$ cat config.mk
export PLATFORM = asap7
export DESIGN_NAME = iir_sample_sequencer_flat
export DESIGN_NICKNAME = d
export VERILOG_FILES = /design/src/rtl/iir_sample_sequencer_if.sv /design/src/rtl/iir_sample_sequencer.sv /design/src/flat_wrapper.sv
export SDC_FILE = /design/constraint.sdc
export NUM_CORES = 1
export LEC_CHECK = 0
export ABC_CLOCK_PERIOD_IN_PS = 548
export BUFFER_PORTS_ARGS = -buffer_cell BUFx2_ASAP7_75t_R
export CORE_MARGIN = 3
export CORE_UTILIZATION = 45
export CORNER = TC
export CTS_CLUSTER_DIAMETER = 8
export DETAILED_ROUTE_END_ITERATION = 8
export PLACE_DENSITY = 0.72
export SKIP_CTS_REPAIR_TIMING = 1
export SYNTH_ARGS = -nofsm -noshare
export SYNTH_HDL_FRONTEND = slang
export SYNTH_SLANG_ARGS = --single-unit
$ cat constraint.sdc
# times in ps, capacitances in fF
create_clock -name clk -period 548 [get_ports clk]
set_input_delay 109.6 -clock clk [delete_from_list [all_inputs] [get_ports clk]]
set_output_delay 109.6 -clock clk [all_outputs]
set_load 2 [all_outputs]
$ cat src/rtl/iir_sample_sequencer_if.sv
// Sample ROM and shared filter core bundle for iir_sample_sequencer.
// master = sequencer side, slave = ROM/core side.
interface iir_sample_sequencer_if #(
  parameter int ADDR_W = 15,
  parameter int DATA_W = 16
);
  logic [ADDR_W-1:0] rom_addr;
  logic [DATA_W-1:0] rom_q;
  logic              core_start;
  logic              core_ch;
  logic [DATA_W-1:0] core_x;
  logic [DATA_W-1:0] core_c0;
  logic [DATA_W-1:0] core_c1;
  logic [DATA_W-1:0] core_c2;
  logic              core_done;
  logic [DATA_W-1:0] core_y;

  modport master (
    output rom_addr,
    input  rom_q,
    output core_start,
    output core_ch,
    output core_x,
    output core_c0,
    output core_c1,
    output core_c2,
    input  core_done,
    input  core_y
  );

  modport slave (
    input  rom_addr,
    output rom_q,
    input  core_start,
    input  core_ch,
    input  core_x,
    input  core_c0,
    input  core_c1,
    input  core_c2,
    output core_done,
    output core_y
  );
endinterface

$ cat src/rtl/iir_sample_sequencer.sv
// Per-tick sample fetch, then LP and HP passes through one shared IIR core.
// Define IIR_SEQ_TIMEOUT_EN to add a core_done watchdog (timeout_err).
module iir_sample_sequencer #(
  parameter int ADDR_W = 15,
  parameter int DATA_W = 16,
  parameter int ROM_LAT = 1,
  parameter int SAMPLE_DIV = 16,
  parameter logic [DATA_W-1:0] LP_C0 = 16'h0006,
  parameter logic [DATA_W-1:0] LP_C1 = 16'h0003,
  parameter logic [DATA_W-1:0] LP_C2 = 16'h0003,
  parameter logic [DATA_W-1:0] HP_C0 = 16'h00FC,
  parameter logic [DATA_W-1:0] HP_C1 = 16'h00FC,
  parameter logic [DATA_W-1:0] HP_C2 = 16'h80FC,
  parameter int TIMEOUT = 32
) (
  input  logic                  clk,
  input  logic                  rst,
  input  logic                  en,
  iir_sample_sequencer_if.master bus,
  output logic [DATA_W-1:0]     low_pass,
  output logic [DATA_W-1:0]     high_pass,
  output logic                  out_valid,
  output logic                  overrun,
  output logic                  timeout_err
);

  if (ROM_LAT < 1 || ROM_LAT > 4) begin : g_lat_chk
    $error("ROM_LAT must be 1..4");
  end
  if (SAMPLE_DIV < 4) begin : g_div_chk
    $error("SAMPLE_DIV must be >= 4");
  end
  if (TIMEOUT < 1) begin : g_to_chk
    $error("TIMEOUT must be >= 1");
  end

  localparam int CNT_W = $clog2(SAMPLE_DIV);
  localparam int LAT_W = $clog2(ROM_LAT + 1);

  typedef enum logic [2:0] {
    IDLE,
    FETCH,
    RUN_LP,
    WAIT_LP,
    RUN_HP,
    WAIT_HP,
    HOLD
  } state_t;

  state_t            state;
  logic [CNT_W-1:0]  cnt;
  logic [LAT_W-1:0]  fcnt;
  logic [DATA_W-1:0] lp_hold;
  logic              tick;
  logic              hp_done;
  logic              drop;
  logic              expired;

  assign tick = en && (cnt == CNT_W'(SAMPLE_DIV - 1));
  assign hp_done = (state == WAIT_HP) && bus.core_done;
  // A tick landing on the final core_done chains straight into the next fetch.
  assign drop = tick && !hp_done &&
                (state != IDLE) && (state != HOLD);

  always_ff @(posedge clk or negedge rst) begin
    if (!rst) begin
      cnt <= '0;
    end else if (!en || tick) begin
      cnt <= '0;
    end else begin
      cnt <= cnt + 1'b1;
    end
  end

`ifdef IIR_SEQ_TIMEOUT_EN
  localparam int WD_W = $clog2(TIMEOUT + 1);

  logic [WD_W-1:0] wd;
  logic            in_wait;

  assign in_wait = (state == WAIT_LP) || (state == WAIT_HP);
  assign expired = in_wait && !bus.core_done &&
                   (wd == WD_W'(TIMEOUT - 1));

  always_ff @(posedge clk or negedge rst) begin
    if (!rst) begin
      wd <= '0;
    end else if (in_wait) begin
      wd <= wd + 1'b1;
    end else begin
      wd <= '0;
    end
  end
`else
  assign expired = 1'b0;
`endif

  always_ff @(posedge clk or negedge rst) begin
    if (!rst) begin
      state          <= IDLE;
      fcnt           <= '0;
      lp_hold        <= '0;
      bus.rom_addr   <= '0;
      bus.core_start <= 1'b0;
      bus.core_ch    <= 1'b0;
      bus.core_x     <= '0;
      bus.core_c0    <= '0;
      bus.core_c1    <= '0;
      bus.core_c2    <= '0;
      low_pass       <= '0;
      high_pass      <= '0;
      out_valid      <= 1'b0;
      overrun        <= 1'b0;
      timeout_err    <= 1'b0;
    end else begin
      bus.core_start <= 1'b0;
      out_valid      <= 1'b0;
      if (drop) overrun <= 1'b1;
      if (expired) timeout_err <= 1'b1;
      unique case (state)
        IDLE, HOLD: begin
          if (tick) begin
            fcnt  <= '0;
            state <= FETCH;
          end
        end
        FETCH: begin
          if (fcnt == LAT_W'(ROM_LAT)) begin
            bus.core_x     <= bus.rom_q;
            bus.rom_addr   <= bus.rom_addr + 1'b1;
            bus.core_start <= 1'b1;
            bus.core_ch    <= 1'b0;
            bus.core_c0    <= LP_C0;
            bus.core_c1    <= LP_C1;
            bus.core_c2    <= LP_C2;
            state          <= RUN_LP;
          end else begin
            fcnt <= fcnt + 1'b1;
          end
        end
        RUN_LP: state <= WAIT_LP;
        WAIT_LP: begin
          if (bus.core_done) begin
            lp_hold        <= bus.core_y;
            bus.core_start <= 1'b1;
            bus.core_ch    <= 1'b1;
            bus.core_c0    <= HP_C0;
            bus.core_c1    <= HP_C1;
            bus.core_c2    <= HP_C2;
            state          <= RUN_HP;
          end else if (expired) begin
            state <= HOLD;
          end
        end
        RUN_HP: state <= WAIT_HP;
        WAIT_HP: begin
          if (bus.core_done) begin
            low_pass  <= lp_hold;
            high_pass <= bus.core_y;
            out_valid <= 1'b1;
            fcnt      <= '0;
            state     <= tick ? FETCH : HOLD;
          end else if (expired) begin
            state <= HOLD;
          end
        end
        default: state <= IDLE;
      endcase
    end
  end

endmodule

$ cat src/flat_wrapper.sv
// flat-port wrapper written by rule: the top's interface ports become plain ports
module iir_sample_sequencer_flat 
#(
  parameter int ADDR_W = 15,
  parameter int DATA_W = 16,
  parameter int ROM_LAT = 1,
  parameter int SAMPLE_DIV = 16,
  parameter logic [DATA_W-1:0] LP_C0 = 16'h0006,
  parameter logic [DATA_W-1:0] LP_C1 = 16'h0003,
  parameter logic [DATA_W-1:0] LP_C2 = 16'h0003,
  parameter logic [DATA_W-1:0] HP_C0 = 16'h00FC,
  parameter logic [DATA_W-1:0] HP_C1 = 16'h00FC,
  parameter logic [DATA_W-1:0] HP_C2 = 16'h80FC,
  parameter int TIMEOUT = 32
)
  (clk, rst, en, low_pass, high_pass, out_valid, overrun, timeout_err, bus_rom_addr, bus_rom_q, bus_core_start, bus_core_ch, bus_core_x, bus_core_c0, bus_core_c1, bus_core_c2, bus_core_done, bus_core_y);
  iir_sample_sequencer_if #(.ADDR_W(ADDR_W), .DATA_W(DATA_W)) bus_i ();
  input  logic clk;
  input  logic rst;
  input  logic en;
  output logic [DATA_W-1:0] low_pass;
  output logic [DATA_W-1:0] high_pass;
  output logic out_valid;
  output logic overrun;
  output logic timeout_err;
  output wire logic [$bits(bus_i.rom_addr)-1:0] bus_rom_addr;
  input wire logic [$bits(bus_i.rom_q)-1:0] bus_rom_q;
  output wire logic [$bits(bus_i.core_start)-1:0] bus_core_start;
  output wire logic [$bits(bus_i.core_ch)-1:0] bus_core_ch;
  output wire logic [$bits(bus_i.core_x)-1:0] bus_core_x;
  output wire logic [$bits(bus_i.core_c0)-1:0] bus_core_c0;
  output wire logic [$bits(bus_i.core_c1)-1:0] bus_core_c1;
  output wire logic [$bits(bus_i.core_c2)-1:0] bus_core_c2;
  input wire logic [$bits(bus_i.core_done)-1:0] bus_core_done;
  input wire logic [$bits(bus_i.core_y)-1:0] bus_core_y;
  assign bus_rom_addr = bus_i.rom_addr;
  assign bus_i.rom_q = bus_rom_q;
  assign bus_core_start = bus_i.core_start;
  assign bus_core_ch = bus_i.core_ch;
  assign bus_core_x = bus_i.core_x;
  assign bus_core_c0 = bus_i.core_c0;
  assign bus_core_c1 = bus_i.core_c1;
  assign bus_core_c2 = bus_i.core_c2;
  assign bus_i.core_done = bus_core_done;
  assign bus_i.core_y = bus_core_y;
  iir_sample_sequencer #(.ADDR_W(ADDR_W), .DATA_W(DATA_W), .ROM_LAT(ROM_LAT), .SAMPLE_DIV(SAMPLE_DIV), .LP_C0(LP_C0), .LP_C1(LP_C1), .LP_C2(LP_C2), .HP_C0(HP_C0), .HP_C1(HP_C1), .HP_C2(HP_C2), .TIMEOUT(TIMEOUT)) u_core (.clk(clk), .rst(rst), .en(en), .bus(bus_i), .low_pass(low_pass), .high_pass(high_pass), .out_valid(out_valid), .overrun(overrun), .timeout_err(timeout_err));
endmodule
==> out/qor_table.md, run 1 <==
| Stage | Quantity | Reported |
|:---|:---|:---|
| layout | Net count of the finished layout | 666 |
| critical path | CP top delay family | simple AND/OR/NAND/NOR gates |
| sta | Setup tns final | 0 ps |
| power and ir drop | VDD IR max | 0.003218 V |
| layout | Proportion of layout cells with a drive suffix above 1 | 37.95% |
| floorplan | Starting density of the core | 46.59% |
| global routing | Remaining global-route overflow | 0 |
| critical path | Bufs and invs on worst path | 1 |
| sta | Slew at the pin closest to its max-slew limit | 259.3 ps |
| drt | Drc violations | 0 |
| layout | Fill count | 742 |
| critical path | Critical path's slowest cell | AND4x1 |
| sta | Number of max-slew violations in the final report | 0 |
| critical path | Max Fanout on Critical Path | 31 |
| sta | Maximum achievable frequency | 2861 MHz |
| global routing | Pin count of the biggest net entering global routing | 65 |
| synth | Primary flip-flop cell chosen by synthesis mapping | DFFASRHQNx1 |
| critical path | Required time of the critical path | 607 ps |
| power and ir drop | Power density of the placed cells | 10770 mW/mm² |
| synth | Dominant cells by area after synthesis | DFFASRHQNx1 55%, BUFx2 6.1%, INVx1 5.0%, AND2x2 4.9%, AO21x1 4.5% |
| global routing | Total global routing track utilization | 5.581% |
| sta | Smallest setup slack after layout | 198.4 ps |
| sta | Worst slew margin relative to its limit | 18.97% |
| floorplan | Number of rows in the core area | 43 |
| sta | Final setup violation count | 0 |
| clocking | Clock tree from TritonCTS | built |
| synth | Flip-flop and latch count after synthesis | 93 |
| layout | Total area of sequential cells | 35.25 µm² |
| layout | Multi-input logic area | 20.65 µm² |
| synth | Share of async-settable or async-resettable flops after synthesis | 100.0% |
| synth | Area of the mapped netlist | 64.25 µm² |
| synth | Number of distinct library cells after synthesis | 34 |
| layout | Number of diodes | 0 |
| drt | Routed len/inst | 2.072 µm |
| drt | Detailed Routing Iterations Pass 1 | 4 |
| worst hold path | Worst hold path type | reg -> reg |
| critical path | Flop2flop setup slack | 198 ps |
| synth | Share of the yosys chip area belonging to registers | 54.87% |
| clocking | Clock sinks | 93 |
| drt | Routed wl M3 | 573 µm |
| outcome | Outcome | finished clean |
| layout | Commonest non-fill, non-tap cells in the layout | 125 x BUFx2, 93 x DFFASRHQNx1, 93 x TIEHIx1 |
| global routing | Number of global-route vias before repair | 3824 |
| sta | Unrepaired setup endpoints after global routing | false |
| power and ir drop | Leakage Power | 51.19 nW |
| power and ir drop | Sum of internal, switching and leakage power | 0.8374 mW |
| critical path | Worst Setup Path Type | reg -> reg |
| clocking | Maximum count of clock buffers along a single path | 2 |
| clocking | Master cell of the clock root buffer | BUFx4 |
| global routing | First-pass GRT wire length | 2256 µm |
| placed design | Total of buffers placed on input and output ports | 126 |
| sta | Final period demand of the worst path | 349.6 ps |
| floorplan | Horizontal die dimension | 17.95 µm |
| floorplan | Die area | 322.2 µm² |
| critical path | Worst-path cell chain | INVx1 > AND4x1 > NOR2x1 > AO21x1 |
| drt | M2 Wirelength | 526 µm |
| placed design | Detail Placement HPWL | 1193 µm |
| clocking | Clock slew at the register clock pins of the worst setup and hold paths | 27 ps |
| synth | Synth Instances | 438 |
| clocking | Insertion delay of the later-clocked pin in the worst-skew pair | 66 ps |
| clocking | Number of levels the H-tree was split into | 3 |
| drt | Vias per std cell | 5.763 |
| synth | Syn_area_per_cell | 0.1467 µm² |
| sta | Tcrit/Tclk final | 63.79% |
| clocking | Number of buffers inserted during clock tree synthesis | 9 |
| critical path | Category of the worst setup path launch point | flip-flop |
| floorplan | Number of top-level pins | 152 |
| synth | Cell taking the most area after synthesis | DFFASRHQNx1 |
| synth | Synth warnings | 1 |
| drt | Number of violations reported at the end of detailed-routing iteration 0 | 101 |
| placed design | Final weighted congestion in routability-driven placement | 0.5384 |
| critical path | Crit path arrival time | 409 ps |
| sta | Hold Fails Final Rpt | 0 |
| drt | Remaining number of nets flagged by the antenna check after routing | 0 |
| drt | M4 routed WL | 252 µm |
| sta | Worst-case clock skew | 5.136 ps |
| layout | Core occupancy in the finished layout | 56.38% |
| critical path | Critical Path Max Stage Delay | 141 ps |
| layout | Most common cell after layout, fill and taps aside | BUFx2 |
| critical path | Element type at the critical path end | flip-flop |
| floorplan | DIE HEIGHT | 17.95 µm |
| placed design | Dpl ws | 193.9 ps |
| layout | Area growth from synthesis to final layout | 21.03% |
| synth | Fraction of synthesized cell area taken by the top area cell type | 54.87% |
| floorplan | Placeable core area | 137.9 µm² |
| drt | Wire length after detailed routing | 1494 µm |
| drt | Vias after detailed routing | 4155 |
| job | Max cap viols | 0 |
final timing paths:
| path | cells past startpoint | from | to |
|---|---|---|---|
| min in group asynchronous | 1 | rst | u_core.bus.rom_addr[8] |
| min | 1 | u_core.overrun | u_core.overrun |
| min reg2reg | 1 | u_core.overrun | u_core.overrun |
| max | 4 | u_core.state[1] | u_core.lp_hold[4] |
| max in group asynchronous | 2 | rst | u_core.low_pass[10] |
| max reg2reg | 4 | u_core.state[1] | u_core.lp_hold[4] |
cell families (layout without fill, tap and decap cells):
family,count (synthesis),after routing,share of synthesized area [%]
AOI/OAI and AO/OA,79,79,12.28
xor gates and xnor gates,15,15,3.789
buffers and inverters,137,218,12.87
DFF,93,93,54.87
other,2,118,0.1361
and+or+nand+nor,112,112,16.07
power by group:
part | switching [mW] | total (mW) | internal, mW
clock | 0.0675 | 0.108 | 0.0404
sequential | 0.0463 | 0.341 | 0.295
combinational | 0.202 | 0.388 | 0.186
flip-flops by register name (all words and copies together), names as in the netlist, 3 cells and up:
signal               cells
u_core.bus.core_c0       3
u_core.bus.core_x       16
u_core.bus.rom_addr     15
u_core.cnt               4
u_core.high_pass        16
u_core.low_pass         16
u_core.lp_hold          16
u_core.state             3
worst register-to-register path: cells and delay by family (launching register included):
kind            cells  stage delay, ps
simple gates        2             180
buf+inv             1              34
flops               1             102
compound gates      1              29
metal layers:
layer / vias up / global-route usage [%]
M1: 1565 / -
M5: 2 / 3.465
M7: - / 0
M4: 93 / 4.455
M3: 317 / 8.690
M6: 0 / 0
M2: 2178 / 11.42
layout make-up:
class	instances	share of cell area [%]
inverter	75	4.331
tie	118	6.637
clock inverter	6	0.5812
tap	86	3.225
sequential	93	45.33
timing repair buffer	127	11.94
multi-input combinational	206	26.55
clock buffer	10	1.406
cell usage after synthesis (all sizes together), types with 3 or more instances:
cell,number
AND2,36
DFFASRHQN,93
BUF,62
OR4,3
NOR2,20
OR3,11
AND3,5
OA21,23
OR2,6
AO21,48
XNOR2,13
NAND2,24
INV,75
stage by stage:
step | cells | instance area (µm²) | hold slack, ps
2_1_floorplan | 554 | 69.33 | 53.67
3_3_place_gp | 705 | 76.22 | 55.86
3_5_place_dp | 705 | 76.22 | 55.30
4_1_cts | 721 | 77.77 | 54.26
5_1_grt | 721 | 77.77 | 57.05
6_report | 721 | 77.77 | 54.52
Power figures use the tool's default switching activity.
==> run 2: changes to the inputs <==
--- a/config.mk
+++ b/config.mk
@@ -5,7 +5,7 @@
 export SDC_FILE = /design/constraint.sdc
 export NUM_CORES = 1
 export LEC_CHECK = 0
-export ABC_CLOCK_PERIOD_IN_PS = 548
+export ABC_CLOCK_PERIOD_IN_PS = 330
 export BUFFER_PORTS_ARGS = -buffer_cell BUFx2_ASAP7_75t_R
 export CORE_MARGIN = 3
 export CORE_UTILIZATION = 45
==> constraint.sdc (replaced) <==
# times in ps, capacitances in fF
create_clock -name clk -period 330 [get_ports clk]
set_input_delay 66 -clock clk [delete_from_list [all_inputs] [get_ports clk]]
set_output_delay 66 -clock clk [all_outputs]
set_load 2 [all_outputs]
==> run 2 against run 1 <==
Net effect:
- sequential power increased by 66%
- critical path depth increased by 2
- combinational power increased by 68%
==> out/qor_table.md, run 2 (synthesis results as in run 1) <==
| Stage | Quantity | Reported |
|:---|:---|:---|
| outcome | Outcome | finished clean |
| clocking | Maximum count of clock buffers along a single path | 2 |
| critical path | Critical Path Max Stage Delay | 91 ps |
| global routing | Busiest metal layer after global routing | M2 |
| global routing | Remaining global-route overflow | 0 |
| floorplan | Number of top-level pins | 152 |
| sta | Slew at the pin closest to its max-slew limit | 140.5 ps |
| drt | Remaining number of nets flagged by the antenna check after routing | 0 |
| critical path | Worst Reg-to-Reg Cells | 6 |
| clocking | Number of levels the H-tree was split into | 3 |
| sta | Worst slew margin relative to its limit | 56.09% |
| sta | Number of max-slew violations in the final report | 0 |
| placed design | Final weighted congestion in routability-driven placement | 0.5389 |
| global routing | First-pass GRT wire length | 2290 µm |
| critical path | Category of the worst setup path launch point | flip-flop |
| drt | Routed len/inst | 2.108 µm |
| sta | Final worst hold slack | 8.401 ps |
| floorplan | Number of rows in the core area | 43 |
| floorplan | Placeable core area | 137.9 µm² |
| clocking | Master cell of the clock root buffer | BUFx4 |
| worst hold path | Worst hold path type | in -> async |
| clocking | Number of buffers inserted during clock tree synthesis | 9 |
| floorplan | Die area | 322.2 µm² |
| sta | Smallest setup slack after layout | 24.24 ps |
| drt | Detailed Routing Iterations Pass 1 | 4 |
| layout | Area growth from synthesis to final layout | 21.97% |
| placed design | Area of placed instances | 76.69 µm² |
| drt | Vias per std cell | 5.677 |
| power and ir drop | Power density of the placed cells | 17950 mW/mm² |
| critical path | Most Frequent Cell on Critical Path | INVx4 |
| drt | Number of violations reported at the end of detailed-routing iteration 0 | 114 |
| power and ir drop | VDD IR max | 0.005572 V |
| layout | Proportion of layout cells with a drive suffix above 1 | 38.24% |
| global routing | M2 GRT Util | 11.59% |
| sta | Tcrit/Tclk final | 92.65% |
| power and ir drop | Leakage Power | 52.21 nW |
| sta | Final period demand of the worst path | 305.8 ps |
| global routing | Number of global-route vias before repair | 3917 |
| sta | Hold Fails Final Rpt | 0 |
| layout | Number of diodes | 0 |
| job | Max cap viols | 0 |
| power and ir drop | Sum of internal, switching and leakage power | 1.407 mW |
| global routing | Pin count of the biggest net entering global routing | 52 |
| critical path | Worst-path cell chain | INVx4 > NAND2x2 > OR3x2 > INVx4 > AND2x2 > AO21x2 |
| clocking | Insertion delay of the later-clocked pin in the worst-skew pair | 64 ps |
| layout | Non-filler cells, final | 724 |
| global routing | Total global routing track utilization | 5.686% |
| layout | Commonest non-fill, non-tap cells in the layout | 125 x BUFx2, 93 x DFFASRHQNx1, 93 x TIEHIx1 |
| drt | Drc violations | 0 |
| sta | Final setup violation count | 0 |
| placed design | Total of buffers placed on input and output ports | 126 |
| sta | Maximum achievable frequency | 3271 MHz |
| placed design | Dpl ws | 38.05 ps |
| floorplan | DIE HEIGHT | 17.95 µm |
| floorplan | Horizontal die dimension | 17.95 µm |
| drt | M4 routed WL | 238 µm |
| critical path | Critical path's slowest cell | DFFASRHQNx1 |
| critical path | Crit path arrival time | 353 ps |
| layout | Most common cell after layout, fill and taps aside | BUFx2 |
| sta | Unrepaired setup endpoints after global routing | false |
| drt | Vias after detailed routing | 4110 |
| drt | Wire length after detailed routing | 1526 µm |
| layout | Finished Cell Area | 78.37 µm² |
| floorplan | Starting density of the core | 46.59% |
| clocking | Clock sinks | 93 |
| critical path | Max Fanout on Critical Path | 51 |
| drt | M2 Wirelength | 537 µm |
| clocking | Clock slew at the register clock pins of the worst setup and hold paths | 27 ps |
| sta | Setup tns final | 0 ps |
| critical path | Worst Setup Path Type | reg -> reg |
| drt | Routed wl M3 | 607 µm |
| global routing | M4 Use GR | 4.068% |
| critical path | Element type at the critical path end | flip-flop |
| placed design | Detail Placement HPWL | 1240 µm |
| placed design | Placed insts | 709 |
| layout | Core occupancy in the finished layout | 56.82% |
| clocking | Clock tree from TritonCTS | built |
| sta | Worst-case clock skew | 3.916 ps |
| critical path | Required time of the critical path | 377 ps |
| global routing | Grt M3 use | 9.298% |
| layout | Net count of the finished layout | 670 |
[run 2: cell types whose count changed in the layout (fill, tap and decap cells not counted)]
cell,change
BUFx3,+3
BUFx10,+1
BUFx8,+2
INVx3,-3
[run 2: worst max-delay path, delay by kind of cell, from the launching register on]
family                 cells  cell delay, ps
AOI/OAI and AO/OA          1              16
buffers and inverters      2              63
and+or+nand+nor            3              95
DFF                        1              91
[run 2: routing by layer]
layer	vias up	part of all wire, %
M1	1571	-
M2	2188	35
M3	263	40
M4	88	16
M5	0	9.4
M6	0	0
M7	-	0
[run 2: report_power, final]
group / switching [mW] / internal (mW) / total (mW) / leakage, nW
clock network: 0.107 / 0.0834 / 0.190 / 2.05
registers: 0.0746 / 0.490 / 0.565 / 15.6
logic: 0.341 / 0.311 / 0.652 / 34.5
[run 2: worst paths after layout]
| path | slack, ps | end | start |
|---|---|---|---|
| setup / recovery | 24 | u_core.high_pass[6] | u_core.state[0] |
| hold / removal | 8 | u_core.bus.rom_addr[8] | rst |
| setup reg to reg | 24 | u_core.high_pass[6] | u_core.state[0] |
| hold reg to reg | 56 | u_core.overrun | u_core.overrun |
| max in group asynchronous | 222 | u_core.bus.core_x[12] | rst |
| min in group clk | 21 | u_core.lp_hold[9] | bus_core_y[9] |
[run 2: layout make-up]
type / instances / area, µm²
clock inverters: 3 / 0.2333
fillers: 753 / 59.56
tie cells: 118 / 5.161
well taps: 86 / 2.508
clock buffers: 12 / 1.443
inverters: 75 / 3.368
flip-flops and latches: 93 / 35.25
multi-input cells: 206 / 20.65
repair buffers: 131 / 9.754
==> run 3: changes to the inputs <==
==> constraint.sdc (replaced) <==
# times in ps, capacitances in fF
create_clock -name clk -period 330 [get_ports clk]
set_input_delay 33 -clock clk [delete_from_list [all_inputs] [get_ports clk]]
set_output_delay 33 -clock clk [all_outputs]
set_load 2 [all_outputs]
==> run 3 against run 2 <==
Net effect:
- core utilization rose by 2.1 points
- global-route usage fell by 0.12 points
- total power rose by 0.76%
- combinational power rose by 0.9%
- clock-buffer cell count did not move
- worst setup slack improved by 1.5 ps
- die area did not move
- largest power group unchanged
- critical endpoint is now u_core.high_pass[10]
- highest routed layer unchanged
- final cell count rose by 5.4%
- largest cell class unchanged
==> out/qor_table.md, run 3 (synthesis results as in run 1) <==
| Stage | Quantity | Reported |
|:---|:---|:---|
| placed design | Final weighted congestion in routability-driven placement | 0.5375 |
| layout | Fill count | 735 |
| drt | Drc violations | 0 |
| critical path | Critical path origin | u_core.state[0] |
| layout | Area growth from synthesis to final layout | 26.37% |
| drt | M2 Wirelength | 534 µm |
| global routing | First-pass GRT wire length | 2253 µm |
| power and ir drop | Leakage Power | 54.89 nW |
| sta | Final setup violation count | 0 |
| worst hold path | Worst hold path type | in -> reg |
| floorplan | Number of rows in the core area | 43 |
| critical path | Worst Reg-to-Reg Cells | 6 |
| layout | Finished Cell Area | 81.20 µm² |
| clocking | Clock slew at the register clock pins of the worst setup and hold paths | 29 ps |
| floorplan | DIE HEIGHT | 17.95 µm |
| sta | Maximum achievable frequency | 3286 MHz |
| clocking | Clock sinks | 93 |
| worst hold path | Worst Hold Path Cells | 3 |
| critical path | Worst Setup Path Type | reg -> reg |
| clocking | Number of buffers inserted during clock tree synthesis | 9 |
| critical path | Critical Path Max Stage Delay | 91 ps |
| global routing | Remaining global-route overflow | 0 |
| critical path | Element type at the critical path end | flip-flop |
| clocking | Maximum count of clock buffers along a single path | 2 |
| sta | Slew at the pin closest to its max-slew limit | 141.7 ps |
| floorplan | Starting density of the core | 46.59% |
| clocking | Clock tree from TritonCTS | built |
| global routing | Total global routing track utilization | 5.565% |
| layout | Number of diodes | 0 |
| drt | Detailed Routing Iterations Pass 1 | 4 |
| sta | Number of max-slew violations in the final report | 0 |
| sta | Hold Fails Final Rpt | 0 |
| layout | Net count of the finished layout | 708 |
| critical path | FF-to-FF Start | u_core.state[0] |
| drt | M4 routed WL | 251 µm |
| floorplan | Placeable core area | 137.9 µm² |
| layout | Most common cell after layout, fill and taps aside | BUFx2 |
| sta | Worst-case clock skew | 5.758 ps |
| placed design | Detail Placement HPWL | 1211 µm |
| placed design | Total of buffers placed on input and output ports | 126 |
| drt | Routed len/inst | 2.008 µm |
| floorplan | Die area | 322.2 µm² |
| worst hold path | Launch instance of the worst min-delay path | bus_core_y[2] |
| power and ir drop | VDD IR max | 0.005645 V |
| layout | Proportion of layout cells with a drive suffix above 1 | 41.80% |
| floorplan | Horizontal die dimension | 17.95 µm |
| critical path | Crit path arrival time | 352 ps |
| clocking | Number of levels the H-tree was split into | 3 |
| sta | Unrepaired setup endpoints after global routing | false |
| critical path | Worst-path cell chain | INVx4 > NAND2x2 > OR3x2 > INVx4 > AND2x2 > AO21x2 |
| placed design | Area of placed instances | 76.60 µm² |
| critical path | Max Fanout on Critical Path | 51 |
| global routing | Number of global-route vias before repair | 3893 |
| critical path | Bufs and invs on worst path | 2 |
| sta | Final period demand of the worst path | 304.3 ps |
| clocking | Insertion delay of the later-clocked pin in the worst-skew pair | 67 ps |
| critical path | Critical path's slowest cell | DFFASRHQNx1 |
| drt | Number of violations reported at the end of detailed-routing iteration 0 | 172 |
| clocking | Master cell of the clock root buffer | BUFx4 |
| sta | Setup tns final | 0 ps |
| sta | Tcrit/Tclk final | 92.21% |
| critical path | Category of the worst setup path launch point | flip-flop |
| power and ir drop | Power density of the placed cells | 17460 mW/mm² |
| drt | Remaining number of nets flagged by the antenna check after routing | 0 |
| outcome | Outcome | finished clean |
| job | Max cap viols | 0 |
| drt | Wire length after detailed routing | 1532 µm |
| drt | Vias after detailed routing | 4357 |
| critical path | Number of cells on the critical path | 6 |
| global routing | Pin count of the biggest net entering global routing | 56 |
| layout | Multi-input logic area | 20.65 µm² |
| drt | Routed wl M3 | 619 µm |
| critical path | Most Frequent Cell on Critical Path | INVx4 |
| layout | Commonest non-fill, non-tap cells in the layout | 165 x BUFx2, 93 x DFFASRHQNx1, 93 x TIEHIx1 |
| drt | Vias per std cell | 5.710 |
| critical path | CP top delay family | simple AND/OR/NAND/NOR gates |
| critical path | Required time of the critical path | 378 ps |
| floorplan | Number of top-level pins | 152 |
| layout | Total area of sequential cells | 35.25 µm² |
| sta | Worst slew margin relative to its limit | 55.71% |
## run 3: per-layer routing
metal / up-vias / track usage [%] / part of all wire, %
M7: - / 0 / 0
M6: 0 / 0 / 0
M5: 0 / 3.316 / 8.3
M4: 84 / 4.395 / 16
M3: 296 / 8.763 / 40
M2: 2329 / 11.44 / 35
M1: 1648 / - / -
## run 3: layout make-up
type                       count  share of cell area (%)
sequential                    93                   43.42
multi-input combinational    206                   25.43
timing repair buffer         169                   15.41
tie                          118                   6.357
inverter                      75                   4.148
tap                           86                   3.089
clock buffer                  12                   1.724
clock inverter                 4                  0.4310
## run 3: worst register-to-register path: stages (launching register included)
cell and delay [ps]:
DFFASRHQNx1 91, INVx4 28, NAND2x2 15, OR3x2 42
INVx4 36, AND2x2 60, AO21x2 17
## run 3: power breakdown
part           switching [mW]  leakage, nW  internal, mW
Sequential             0.0738         15.6         0.490
Combinational           0.342         37.1         0.317
Clock                   0.112         2.17        0.0835
Total                   0.527         54.9         0.890
## run 3: through the flow
stage	std cells	hold slack (ps)	total power [mW]	util, %	setup WS [ps]
after CTS	724	-23.09	1.427	56.81	30.06
after detailed placement	708	52.09	1.235	55.54	37.10
final	763	4.264	1.418	58.87	25.71
after floorplan	554	11.84	1.066	-	69.72
after global placement	708	51.57	1.227	55.54	43.24
after global routing	763	0.2981	1.483	58.87	12.99
## run 3: path summary, 6_finish.rpt
kind                                         to  slack, ps
max                        u_core.high_pass[10]         26
min                           u_core.lp_hold[2]          4
max in group asynchronous   u_core.low_pass[13]        221
min reg2reg                      u_core.overrun         55
min in group asynchronous  u_core.high_pass[12]         16
max reg2reg                u_core.high_pass[10]         26
